==> src/rtl/edabk_receiver.sv <==
// edabk_receiver: oversampling UART receive stage (start, LSB-first data, optional parity, stop, break hold-off).
// Build option: define EDABK_RX_MAJORITY_VOTE_EN for 2-of-3 majority sampling of every bit.
`ifndef CFG_DATA_WIDTH
`define CFG_DATA_WIDTH 8
`endif

module edabk_receiver #(
    parameter int DATA_WIDTH = `CFG_DATA_WIDTH,
    parameter int OVERSAMPLE = 16
) (
    input  logic                  clk,
    input  logic                  reset,
    input  logic                  sample_tick,
    input  logic                  parity_en,
    input  logic                  parity_odd,
    input  logic                  full,
    input  logic                  rx_in,
    output logic [DATA_WIDTH-1:0] rx_data,
    output logic                  rx_valid,
    output logic                  parity_err,
    output logic                  frame_err,
    output logic                  overrun_err,
    output logic                  busy
);
    localparam int TW = $clog2(OVERSAMPLE);
    localparam int BW = $clog2(DATA_WIDTH) + 1;
    localparam logic [TW-1:0] BIT_PT = TW'(OVERSAMPLE - 1);
`ifdef EDABK_RX_MAJORITY_VOTE_EN
    // The vote window ends one tick later, so every bit decision shifts by one tick.
    localparam logic [TW-1:0] START_PT = TW'(OVERSAMPLE / 2);
`else
    localparam logic [TW-1:0] START_PT = TW'(OVERSAMPLE / 2 - 1);
`endif
    localparam logic [BW-1:0] LAST_BIT = BW'(DATA_WIDTH - 1);

    typedef enum logic [2:0] {
        ST_IDLE   = 3'd0,
        ST_START  = 3'd1,
        ST_DATA   = 3'd2,
        ST_PARITY = 3'd3,
        ST_STOP   = 3'd4,
        ST_BREAK  = 3'd5
    } state_t;

    function automatic logic calc_parity(input logic [DATA_WIDTH-1:0] d);
        return ^d;
    endfunction

`ifdef EDABK_RX_MAJORITY_VOTE_EN
    function automatic logic majority3(input logic a, input logic b, input logic c);
        return (a & b) | (a & c) | (b & c);
    endfunction
`endif

    logic                  rx_meta_r;
    logic                  rx_sync_r;
    state_t                state_r;
    state_t                state_s;
    logic [TW-1:0]         tick_cnt_r;
    logic [BW-1:0]         bit_cnt_r;
    logic [DATA_WIDTH-1:0] shift_r;
    logic                  par_en_r;
    logic                  par_odd_r;
    logic                  perr_r;
    logic [TW-1:0]         point_s;
    logic                  at_point_s;
    logic                  bit_val_s;
    logic                  last_bit_s;
    logic                  valid_s;
    logic                  ovr_s;
    logic                  ferr_s;
    logic                  perr_out_s;
    logic                  busy_s;

    // Two-flop synchronizer for the asynchronous serial line (idles high).
    always_ff @(posedge clk or posedge reset) begin
        if (reset) begin
            rx_meta_r <= 1'b1;
            rx_sync_r <= 1'b1;
        end else begin
            rx_meta_r <= rx_in;
            rx_sync_r <= rx_meta_r;
        end
    end

`ifdef EDABK_RX_MAJORITY_VOTE_EN
    logic [1:0] vote_r;

    // History of the two previous tick samples for the 2-of-3 vote.
    always_ff @(posedge clk or posedge reset) begin
        if (reset) begin
            vote_r <= 2'b11;
        end else if (sample_tick) begin
            vote_r <= {vote_r[0], rx_sync_r};
        end
    end

    assign bit_val_s = majority3(vote_r[1], vote_r[0], rx_sync_r);
`else
    assign bit_val_s = rx_sync_r;
`endif

    assign point_s    = (state_r == ST_START) ? START_PT : BIT_PT;
    assign at_point_s = sample_tick && (tick_cnt_r == point_s);
    assign last_bit_s = (bit_cnt_r == LAST_BIT);

    // FSM state register.
    always_ff @(posedge clk or posedge reset) begin
        if (reset) begin
            state_r <= ST_IDLE;
        end else begin
            state_r <= state_s;
        end
    end

    // FSM next-state decode.
    always_comb begin
        state_s = state_r;
        case (state_r)
            ST_IDLE: begin
                if (sample_tick && !rx_sync_r) state_s = ST_START;
                else                           state_s = ST_IDLE;
            end
            ST_START: begin
                if (at_point_s) state_s = bit_val_s ? ST_IDLE : ST_DATA;
                else            state_s = ST_START;
            end
            ST_DATA: begin
                if (at_point_s && last_bit_s) state_s = par_en_r ? ST_PARITY : ST_STOP;
                else                          state_s = ST_DATA;
            end
            ST_PARITY: begin
                if (at_point_s) state_s = ST_STOP;
                else            state_s = ST_PARITY;
            end
            ST_STOP: begin
                if (at_point_s) state_s = bit_val_s ? ST_IDLE : ST_BREAK;
                else            state_s = ST_STOP;
            end
            ST_BREAK: begin
                if (rx_sync_r) state_s = ST_IDLE;
                else           state_s = ST_BREAK;
            end
            default: state_s = ST_IDLE;
        endcase
    end

    // FSM output decode; busy is held low in the frame_err cycle so no pulse ever overlaps busy.
    always_comb begin
        valid_s    = 1'b0;
        ovr_s      = 1'b0;
        ferr_s     = 1'b0;
        perr_out_s = 1'b0;
        if ((state_r == ST_STOP) && at_point_s) begin
            valid_s    = bit_val_s & ~full;
            ovr_s      = bit_val_s & full;
            ferr_s     = ~bit_val_s;
            perr_out_s = bit_val_s & perr_r;
        end else begin
            valid_s    = 1'b0;
            ovr_s      = 1'b0;
            ferr_s     = 1'b0;
            perr_out_s = 1'b0;
        end
        busy_s = (state_s != ST_IDLE) && !ferr_s;
    end

    // Tick/bit counters, shift register and latched frame configuration; all stall without sample_tick.
    always_ff @(posedge clk or posedge reset) begin
        if (reset) begin
            tick_cnt_r <= TW'(0);
            bit_cnt_r  <= BW'(0);
            shift_r    <= DATA_WIDTH'(0);
            par_en_r   <= 1'b0;
            par_odd_r  <= 1'b0;
            perr_r     <= 1'b0;
        end else if (sample_tick) begin
            case (state_r)
                ST_IDLE: begin
                    tick_cnt_r <= TW'(0);
                    if (!rx_sync_r) begin
                        par_en_r  <= parity_en;
                        par_odd_r <= parity_odd;
                        perr_r    <= 1'b0;
                    end
                end
                ST_START: begin
                    if (at_point_s) begin
                        tick_cnt_r <= TW'(0);
                        bit_cnt_r  <= BW'(0);
                    end else begin
                        tick_cnt_r <= tick_cnt_r + TW'(1);
                    end
                end
                ST_DATA: begin
                    if (at_point_s) begin
                        shift_r[bit_cnt_r[BW-2:0]] <= bit_val_s;
                        bit_cnt_r  <= bit_cnt_r + BW'(1);
                        tick_cnt_r <= TW'(0);
                    end else begin
                        tick_cnt_r <= tick_cnt_r + TW'(1);
                    end
                end
                ST_PARITY: begin
                    if (at_point_s) begin
                        perr_r     <= (calc_parity(shift_r) ^ bit_val_s) != par_odd_r;
                        tick_cnt_r <= TW'(0);
                    end else begin
                        tick_cnt_r <= tick_cnt_r + TW'(1);
                    end
                end
                ST_STOP: begin
                    if (at_point_s) tick_cnt_r <= TW'(0);
                    else            tick_cnt_r <= tick_cnt_r + TW'(1);
                end
                default: tick_cnt_r <= TW'(0);
            endcase
        end
    end

    // Registered outputs: one-cycle pulses and the held receive byte.
    always_ff @(posedge clk or posedge reset) begin
        if (reset) begin
            rx_data     <= DATA_WIDTH'(0);
            rx_valid    <= 1'b0;
            parity_err  <= 1'b0;
            frame_err   <= 1'b0;
            overrun_err <= 1'b0;
            busy        <= 1'b0;
        end else begin
            if (valid_s) rx_data <= shift_r;
            rx_valid    <= valid_s;
            parity_err  <= perr_out_s;
            frame_err   <= ferr_s;
            overrun_err <= ovr_s;
            busy        <= busy_s;
        end
    end

endmodule

==> config.mk <==
export PLATFORM = asap7
export DESIGN_NAME = edabk_receiver
export DESIGN_NICKNAME = d
export VERILOG_FILES = /design/src/rtl/edabk_receiver.sv
export SDC_FILE = /design/constraint.sdc
export NUM_CORES = 1
export LEC_CHECK = 0
export BUFFER_PORTS_ARGS = -buffer_cell BUFx2_ASAP7_75t_R
export CORE_UTILIZATION = 66
export CORNER = TC
export CTS_BUF_LIST = BUFx2_ASAP7_75t_R BUFx4_ASAP7_75t_R BUFx8_ASAP7_75t_R
export DETAILED_ROUTE_END_ITERATION = 7
export PLACE_DENSITY = 0.88
export SLEW_MARGIN = 5
export SYNTH_ARGS = -nofsm -noshare
export SYNTH_HDL_FRONTEND = slang
export SYNTH_SLANG_ARGS = --single-unit
==> constraint.sdc <==
# times in ps, capacitances in fF
create_clock -name clk -period 400 [get_ports clk]
set_input_delay 80 -clock clk [delete_from_list [all_inputs] [get_ports clk]]
set_output_delay 80 -clock clk [all_outputs]
set_load 0.5 [all_outputs]
### Yosys cells after proc, flatten, opt, wreduce, memory -nomap -nowiden

Cells that the tools add are included.
W data, S select, Z words.

| storage, ports and cells | value |
|---|---|
| bits in registers | 37 |
| output and inout port bits | 13 |
| input bits | 7 |
| logic and storage cells | 80 |

| cells by class | value |
|---|---|
| bitwise operators | 6 |
| add/subtract/negate cells | 2 |
| equal/unequal tests | 12 |
| order comparisons | 2 |
| multiplexer cells | 25 |
| reductions and logical operators | 18 |

Operators by type and width:

| operator | number |
|---|---|
| $mux W4 | 5 |
| $pmux W3 S6 | 1 |
| $mux W3 | 5 |
| $add A4 B1 Y4 const B | 2 |
| $bwmux W8 | 1 |
| $mux W1 | 8 |
| $ne A2 B2 Y1 const B | 4 |
| $pmux W4 S2 | 1 |
| $reduce_and A4 Y1 | 2 |
| $reduce_xor A8 Y1 | 1 |
| $eq A3 B2 Y1 const B | 2 |
| $eq A3 B3 Y1 const B | 2 |
| $logic_and A1 B1 Y1 | 6 |
| $reduce_and A3 Y1 | 2 |
| $eq A4 B3 Y1 const B | 1 |
| $eq A4 B4 Y1 | 1 |
| $lt A3 B4 Y1 const B | 1 |
| $mux W2 | 2 |
| $reduce_bool A2 Y1 | 2 |
| $reduce_or A4 Y1 | 1 |
| $and A1 B1 Y1 | 3 |
| $demux W1 S3 | 1 |
| $eq A3 B1 Y1 const B | 1 |
| $ge A3 B1 Y1 const B | 1 |
| 7 further kinds | 9 |

### Logic depth before layout (Yosys ltp)

Gate-level depths: netlist of run 1.

| depth | value |
|---|---|
| word-level depth | 9 |
| gate-level depth with buffers | 7 |
| depth with buffers taken out | 6 |

### Worst setup path after synthesis of run 1

OpenSTA, ideal clock, no wires.

| timing path | value |
|---|---|
| path kind | input to register |
| start | input sample_tick |
| end | register shift_r[2] |
| data required time | 374.7 ps |
| arrival | 272.0 ps |
| stages on the path | 7 |
| path slack | 102.7 ps |
| library setup time | 25.3 ps |
| buffers on the path | 2 |
| path through | BUFx6f INVx4 OR4x2 OR4x1 BUFx6f OR4x1 AOI21x1 |

| on the way | value |
|---|---|
| cells in the longest elaborated chain, start to end | 2 |

Ends and longest elaborated chain:

| element | line | source |
|---|---|---|
| start: declaration | 13 | `input logic sample_tick,` |
| $logic_and A1 B1 Y1 | 104 | `assign at_point_s = sample_tick && (tick_cnt_r == point_s);` |
| $reduce_and A3 Y1 (no line) * | -- |  |
| end signal: indexed assignment | 197 | `shift_r[bit_cnt_r[BW-2:0]] <= bit_val_s;` |
| end: declaration | 61 | `logic [DATA_WIDTH-1:0] shift_r;` |

Mark *: on every way between the ends. The rest lies on a longest branch, timed or not.
A chain may end at the register's enable or synchronous reset.

### Worst setup path in the final report of run 1

| timing path | value |
|---|---|
| start | register state_r[1] |
| end | register bit_cnt_r[3] |

| on the way | value |
|---|---|
| cells in the longest elaborated chain, start to end | 6 |
| elaborated cells on any way between the ends | 10 |
| those cells by class | 5 x eq/ne; 2 x mux; 3 x reduce/logical |

Ends and longest elaborated chain:

| element | line | source |
|---|---|---|
| start: declaration | 57 | `state_t state_r;` |
| start signal: assignment | 112 | `state_r <= state_s;` |
| $eq A3 B1 Y1 | 103, 178 |  |
| $mux W4 | 103 | `assign point_s = (state_r == ST_START) ? START_PT : BIT_PT;` |
| $eq A4 B4 Y1 | 104 |  |
| $logic_and A1 B1 Y1 | 104 |  |
| $ne A2 B2 Y1 (no line) | -- |  |
| $reduce_and A4 Y1 (no line) | -- |  |
| end signal: assignment | 198 | `bit_cnt_r <= bit_cnt_r + BW'(1);` |
| end: declaration | 60 | `logic [BW-1:0] bit_cnt_r;` |

Parallel ways exist; a longest one is shown, timed or not.

==> results.cfg, run 1 <==
[place]
post-dp-hpwl_um = 395.1
finalWeightedCongestion = 0.5355
port_buffers = 19
dpl_cell_area_um2 = 34.74
pre_cts_slack_ps = 69.50

[clocking]
cts_tree = built
clkTransAtPathRegs_ps = 33
cts_buffers = 5
insertion_delay_ps = 53
clkSinkCount = 37
hold_buffers = 0
clockBufferDepth = 2
cts_setup_buffers = 0
htree_levels = 2
ctsRootBufferMaster = BUFx2
cts_resized = 0

[finish]
diodes = 0
layout-drive-gt1-share = 0.2955
design_area_um2 = 35.30
syn2layout_area_growth_pct = 12.55
fill_cells = 243
nets = 270

[pwr]
power_density_mw_per_mm2 = 8843
vdd_drop_max_v = 0.002346
p_leak_nw = 26.00
power.total_w = 0.0003121

[routing]
highest_layer = M5
drt_iter0_drc = 49
drc = 0
wl_m4_um = 65
wl_m2_um = 179
vias_per_cell = 6.860
post_drt_wl_per_cell_um = 1.662
vias = 2154
first_pass_iters = 4
wl_m3_um = 265
antenna_left = 0
routed_wl_um = 522

[global_routing]
grt_max_degree = 26
grt_pass1_wl_um = 875
grt_pass1_vias = 1936
track_usage = 0.08662
grt_remaining_overflow = 0

[logic_synthesis]
yosysWarnings = 1
avgSynthCellArea_um2 = 0.1493
ys.flop_type = DFFASRHQNx1
syn_area_um2 = 31.36
synth_cell_type_count = 38
netlist_instances = 210
ys_ff_latch = 37
synth.top_cells.by_area = DFFASRHQNx1, AOI21x1, XNOR2x2, INVx1, OR4x1
yosysTopAreaCell = DFFASRHQNx1
seq_area_frac_synth = 0.4472
synth_top_area_share = 0.4472
async_flop_share = 1.000
yosysMostFrequentCell = DFFASRHQNx1
synth_common_cells = DFFASRHQNx1, INVx1, AOI21x1, AND2x2, OR4x1

[die]
io-pin-count = 20
core_region_area_um2 = 46.29
start_util = 0.6775
die_w_um = 8.893
die_area_um2 = 79.09
die_y_um = 8.893
std_cell_rows = 25

[sta]
hold_viol_final = 0
period_needed_ps = 316.6
slew-limit-headroom = 0.6492
setup_viol = 0
post-route-period-util = 0.7915
setup_ws_ps = 83.40
tns_ps = 0
rsz0062_at_grt = no
worst-slew-pin-transition_ps = 112.3
timing.hold.ws_ps = 23.72
finClkSkew_ps = 5.367
finalMaxSlewViolations = 0
max_freq_mhz = 3159

[outcome]
status = complete, no violations

[critical_path]
crit_type = register to register
critPathRequiredTime_ps = 436
critPathLaunchType = register
crit_fanout = 14
critPathCaptureType = register
cp_data_arrival_time_ps = 353

[hold_path]
hold_class = primary input to register

[job]
maxCapViolations = 0
==> per-layer routing <==
metal,global-route usage,vias to the layer above
M1,-,796
M2,0.1992,1172
M3,0.1735,162
M4,0.02854,24
M5,0.02159,0
M6,0,0
M7,0,-
==> worst paths after layout <==
kind	endpoint	cells after the start	startpoint	slack [ps]
worst max-delay path	bit_cnt_r[3]	5	state_r[1]	83
worst max register to register	bit_cnt_r[3]	5	state_r[1]	83
min in group asynchronous	overrun_err	2	reset	45
worst min-delay path	rx_meta_r	1	rx_in	24
max in group asynchronous	rx_meta_r	3	reset	257
worst min register to register	bit_val_s	1	rx_meta_r	46
==> per-stage QoR <==
step	util	cells
floorplan	-	246
global route	0.7625	314
CTS	0.7625	314
detailed placement	0.7506	306
finish	0.7625	314
global placement	0.7506	306
==> where the power goes <==
| part | switching, W | internal, W | total [W] |
|---|---|---|---|
| Clock | 0.0000351 | 0.0000165 | 0.0000516 |
| Combinational | 0.0000590 | 0.0000594 | 0.000118 |
| Sequential | 0.0000282 | 0.000114 | 0.000142 |
| Total | 0.000122 | 0.000190 | 0.000312 |
==> cell usage in the layout, fill, tap and decap left out, types with 2 or more instances in the layout <==
master       synthesis  layout
AND2x2              11      11
AND3x1               6       6
AND4x1               4       4
AND4x2               6       6
AND5x1               6       6
AO21x1               7       7
AO32x1               2       2
AOI21x1             16      16
BUFx2                3      25
BUFx3                3       2
DFFASRHQNx1         37      37
INVx1               30      30
INVx2                1       3
INVx4                2       2
NAND2x1              9       9
NOR2x1               3       3
OA21x2               3       3
OA31x2               3       3
OAI21x1              4       4
OR3x1               10      10
OR4x1               11      11
OR5x1                3       3
TIEHIx1              1      37
XNOR2x2             10      10
==> area by class of cell <==
class	instances	area [um2]	share of cell area
inverters	34	1.662	0.04709
well taps	50	1.458	0.04131
tie cells	37	1.618	0.04585
multi-input cells	126	14.27	0.4044
flip-flops and latches	37	14.03	0.3974
clock buffers	6	0.4374	0.01239
repair buffers	22	1.706	0.04833
clock inverters	2	0.1166	0.003304
==> logic make-up after synthesis <==
group	count (synthesis)	share of synthesized area
AND/OR/NAND/NOR	75	0.2366
buffers and inverters	46	0.09623
AO/OA/AOI/OAI	40	0.1623
flip-flops	37	0.4472
XOR/XNOR	11	0.05625
other	1	0.001395
==> registers in the layout (all words and copies together) (netlist names), 3 cells and up <==
signal	cells
state_r	3
bit_cnt_r	4
shift_r	8
tick_cnt_r	4
rx_data	8
==> critical path, stage by stage (launching register included) <==
cell and delay [ps]:
DFFASRHQNx1 101, INVx4 25, AND3x4 34, AND4x1 72
AND3x1 44, AO21x1 22
Note: power is estimated with default switching activity, not from simulation.
==> run 2, diff against run 1 <==
Settings changed: ABC_AREA set to 1, CORE_UTILIZATION 66 to 61, PLACE_DENSITY 0.88 to 0.83.
Clock period 400 ps to 332 ps, I/O delays scaled along.
==> run 2 against run 1 <==
Via count fell by 7.8%. First-iteration DRC count fell by 18%. Fmax fell by 1.5%. Critical path depth rose by 4. Setup slack got worse by 73 ps. Register-to-register slack got worse by 73 ps. Sequential cell count did not move. Synthesized area rose by 0.46%. Critical path type unchanged. Critical endpoint is now shift_r[2]. Largest cell class unchanged. Largest power group unchanged.
==> results.cfg, run 2 <==
[place]
port_buffers = 19
finalWeightedCongestion = 0.5211
dpl_cell_area_um2 = 35.75
post-dp-hpwl_um = 377.3

[routing]
vias = 1986
first_pass_iters = 3
routed_wl_um = 472
post_drt_wl_per_cell_um = 1.405
vias_per_cell = 5.911
drt_iter0_drc = 40
antenna_left = 0
drc = 0

[global_routing]
grt_max_degree = 38
grt_pass1_wl_um = 823
grt_remaining_overflow = 0
track_usage = 0.07376
grt_pass1_vias = 1899

[sta]
rsz0062_at_grt = no
hold_viol_final = 0
post-route-period-util = 0.9680
worst-slew-pin-transition_ps = 102.1
period_needed_ps = 321.4
setup_viol = 0
tns_ps = 0
finalMaxSlewViolations = 0
finClkSkew_ps = 4.740
slew-limit-headroom = 0.6810
max_freq_mhz = 3112

[die]
die_y_um = 9.186
std_cell_rows = 26
core_region_area_um2 = 50.04
io-pin-count = 20
die_w_um = 9.186
start_util = 0.6296
die_area_um2 = 84.38

[clocking]
clockBufferDepth = 2
hold_buffers = 0
clkTransAtPathRegs_ps = 34
ctsRootBufferMaster = BUFx2
cts_resized = 0
cts_setup_buffers = 0
clkSinkCount = 37
cts_tree = built
htree_levels = 2
cts_buffers = 5
insertion_delay_ps = 52

[logic_synthesis]
ys_ff_latch = 37
ys.flop_type = DFFASRHQNx1
synth_cell_type_count = 31
yosysTopAreaCell = DFFASRHQNx1
synth.top_cells.by_area = DFFASRHQNx1, NAND2x1, XOR2x2, INVx1, OAI21x1
synth_common_cells = INVx1, DFFASRHQNx1, NAND2x1, NOR2x1, OAI21x1
avgSynthCellArea_um2 = 0.1445
seq_area_frac_synth = 0.4452
yosysMostFrequentCell = INVx1
synth_top_area_share = 0.4452
yosysWarnings = 1
netlist_instances = 218
async_flop_share = 1.000
syn_area_um2 = 31.51

[critical_path]
critPathCaptureType = register
critPathLaunchType = register
critPathRequiredTime_ps = 368
crit_type = register to register
critPathBufInv = 1
crit_fanout = 8
crit_path_cell_trace = INVx3, NAND3x2, NOR2x2, OAI21x1, NOR2x2, NAND2x2, NOR2x1, NAND2x1, OA21x2
crit_top_cell = NOR2x2
cp_data_arrival_time_ps = 358
crit_slowest_cell = DFFASRHQNx1
critPathTopFamily = simple AND/OR/NAND/NOR gates
critPathMaxStageDelay_ps = 93

[finish]
syn2layout_area_growth_pct = 15.92
final_common_cell = INVx1
reg.largest.list = rx_data: 8 flops, shift_r: 8 flops
most-common-layout-cells = INVx1, DFFASRHQNx1, TIEHIx1
design_area_um2 = 36.52
diodes = 0
nets = 290
utilization = 0.7299
layout-drive-gt1-share = 0.2359

[pwr]
power.total_w = 0.0003446
p_leak_nw = 27.15
power_density_mw_per_mm2 = 9434
vdd_drop_max_v = 0.002294

[job]
maxCapViolations = 0

[hold_path]
hold_class = primary input to register

[outcome]
status = complete, no violations
run 2: cell families after synthesis:
family | synth area share
AND/OR/NAND/NOR | 0.2615
buffers and inverters | 0.09579
AO/OA/AOI/OAI | 0.1402
flip-flops | 0.4452
XOR/XNOR | 0.05599
other | 0.001388
run 2: cell type report:
| cell class | count | area (um2) |
|---|---|---|
| fillers | 276 | 13.52 |
| clock buffers | 7 | 0.7144 |
| tie cells | 37 | 1.618 |
| inverters | 42 | 1.939 |
| well taps | 52 | 1.516 |
| repair buffers | 28 | 2.231 |
| flip-flops and latches | 37 | 14.03 |
| multi-input cells | 132 | 14.42 |
| clock inverters | 1 | 0.05832 |
run 2: routing by layer:
layer	GRT usage	wire (um)	up-vias
M4	0.01916	33	12
M3	0.1508	246	99
M1	-	-	784
M2	0.1652	180	1091
M6	0	0	0
M7	0	0	-
M5	0.02402	11	0
run 2: stage by stage:
step | setup slack, ps | instances | hold slack (ps)
after global routing | 1.333 | 336 | 4.016
after global placement | 18.27 | 328 | 46.72
after detailed placement | 13.77 | 328 | 48.77
after floorplan | 34.81 | 254 | 46.63
after CTS | 11.82 | 336 | 8.250
final | 10.62 | 336 | 9.687
run 2: final timing paths:
| kind | cells after the start | end | slack [ps] | from |
|---|---|---|---|---|
| max | 9 | shift_r[2] | 11 | state_r[0] |
| min | 1 | rx_meta_r | 10 | rx_in |
| max reg2reg | 9 | shift_r[2] | 11 | state_r[0] |
| min reg2reg | 1 | bit_val_s | 44 | rx_meta_r |
| max in group asynchronous | 3 | bit_val_s | 251 | reset |
| min in group asynchronous | 3 | parity_err | 34 | reset |
run 2: power by group:
part / switching [W] / leakage [nW] / internal [W]
clock network: 0.0000418 / 0.870 / 0.0000362
logic: 0.0000689 / 19.8 / 0.0000545
registers: 0.0000173 / 6.52 / 0.000126
==> run 3, diff against run 2 <==
Settings changed: PLACE_DENSITY 0.83 to unset, PLACE_DENSITY_LB_ADDON set to 0.1.
==> run 3 against run 2 <==
Setup slack better by 11 ps. Cell count stayed put. Sequential cell count stayed put. Die area stayed put. Register-to-register slack better by 11 ps. Fmax is 3.6% higher. Worst hold slack worse by 3.2 ps. Total power is 2.9% lower. Via count is 1.5% lower. Clock skew is 1.3 ps higher. First-iteration DRC count is 30% higher.
==> results.cfg, run 3 (synthesis gave the netlist of run 2 again) <==
[outcome]
status = complete, no violations

[pwr]
power_density_mw_per_mm2 = 9206
p_clk_frac = 0.197
comb_power_share = 0.367
p_leak_nw = 26.95
switchingPower_w = 0.0001318
p_sw_frac = 0.3936
p_int_w = 0.0002030
seqPwrFrac = 0.436
vdd_drop_max_v = 0.002495

[sta]
tns_ps = 0
post-route-period-util = 0.9345
hold_viol_final = 0
timing.hold.ws_ps = 6.531
period_needed_ps = 310.3
max_freq_mhz = 3223
slew-limit-headroom = 0.6325
finClkSkew_ps = 6.013
finalMaxSlewViolations = 0
setup_viol = 0
rsz0062_at_grt = no
worst-slew-pin-transition_ps = 117.6

[critical_path]
crit_path_cell_trace = INVx5, NOR2x2, AOI21x1, OAI21x1, NOR2x2, AND3x2, NAND2x1, OAI21x1
crit_type = register to register
crit_slowest_cell = DFFASRHQNx1
crit_fanout = 11
critPathMaxStageDelay_ps = 94
critPathLaunchType = register
cp_data_arrival_time_ps = 345
critPathCaptureType = register
critPathRequiredTime_ps = 367

[finish]
most-common-layout-cells = INVx1, DFFASRHQNx1, TIEHIx1
syn2layout_area_growth_pct = 15.41
diodes = 0
nets = 290
fill_cells = 269
final_common_cell = INVx1
reg.largest.list = rx_data: 8 flops, shift_r: 8 flops
layout-drive-gt1-share = 0.2359
design_area_um2 = 36.36
utilization = 0.7267

[global_routing]
grt_remaining_overflow = 0
grt_pass1_wl_um = 836
grt_max_degree = 26
grt_pass1_vias = 1818
track_usage = 0.07649

[die]
io-pin-count = 20
std_cell_rows = 26
core_region_area_um2 = 50.04
start_util = 0.6296
die_area_um2 = 84.38
die_y_um = 9.186
die_w_um = 9.186

[clocking]
clkTransAtPathRegs_ps = 37
htree_levels = 2
insertion_delay_ps = 53
cts_setup_buffers = 0
cts_resized = 0
clockBufferDepth = 2
cts_buffers = 5
hold_buffers = 0
cts_tree = built
clkSinkCount = 37
ctsRootBufferMaster = BUFx2

[place]
port_buffers = 19
dpl_cell_area_um2 = 35.75
post-dp-hpwl_um = 405.6
finalWeightedCongestion = 0.5524

[job]
maxCapViolations = 0

[routing]
post_drt_wl_per_cell_um = 1.470
first_pass_iters = 3
antenna_left = 0
vias = 1957
vias_per_cell = 5.824
routed_wl_um = 494
drt_iter0_drc = 52
drc = 0

[hold_path]
hold_class = primary input to register
run 3: cell count changes in the layout (fill, tap and decap cells not counted), sizes merged:
cell,delta
BUF,-1
INV,+1
run 3: worst paths after layout:
kind	startpoint	end	slack (ps)	depth (start not counted)
min in group asynchronous	reset	shift_r[6]	33	2
max in group asynchronous	reset	par_odd_r	200	3
hold reg to reg	rx_meta_r	bit_val_s	45	1
setup / recovery	state_r[2]	rx_data[2]	22	8
hold / removal	rx_in	rx_meta_r	7	1
setup reg to reg	state_r[2]	rx_data[2]	22	8
run 3: power by group through the flow:
stage / Combinational (W) / Clock (W) / Sequential (W)
finish: 0.000123 / 0.0000660 / 0.000146
global route: 0.000129 / 0.0000710 / 0.000147
CTS: 0.000123 / 0.0000672 / 0.000146
detailed placement: 0.000122 / 0 / 0.000150
global placement: 0.000122 / 0 / 0.000149
floorplan: 0.000118 / 0 / 0.000144
run 3: final cells by class:
class,instances,area (um2),area share
Clock buffer,6,0.4374,0.01203
Sequential cell,37,14.03,0.3857
Timing Repair Buffer,28,2.231,0.06135
Clock inverter,2,0.1750,0.004812
Tap cell,52,1.516,0.04170
Inverter,42,1.939,0.05333
Multi-Input combinational cell,132,14.42,0.3966
Tie cell,37,1.618,0.04451
run 3: metrics by stage:
stage | instances | power, W | worst slack [ps]
final | 336 | 0.0003347 | 21.74
after global routing | 336 | 0.0003469 | 10.09
after CTS | 336 | 0.0003359 | 20.67
after detailed placement | 328 | 0.0002718 | 19.96
after global placement | 328 | 0.0002713 | 27.89
after floorplan | 254 | 0.0002611 | 34.81
run 3: routing by layer:
| metal | up-vias | GRT usage | routed length, um |
|---|---|---|---|
| M7 | - | 0 | 0 |
| M6 | 0 | 0 | 0 |
| M5 | 0 | 0.02252 | 15 |
| M4 | 14 | 0.02107 | 36 |
| M3 | 95 | 0.1516 | 245 |
| M2 | 1064 | 0.1783 | 197 |
| M1 | 784 | - | - |
run 3: worst max-delay path, delay by kind of cell, from the launching register on:
family	cells	cell delay (ps)
AO/OA/AOI/OAI	3	60
buffers and inverters	1	19
flip-flops	1	94
AND/OR/NAND/NOR	4	117
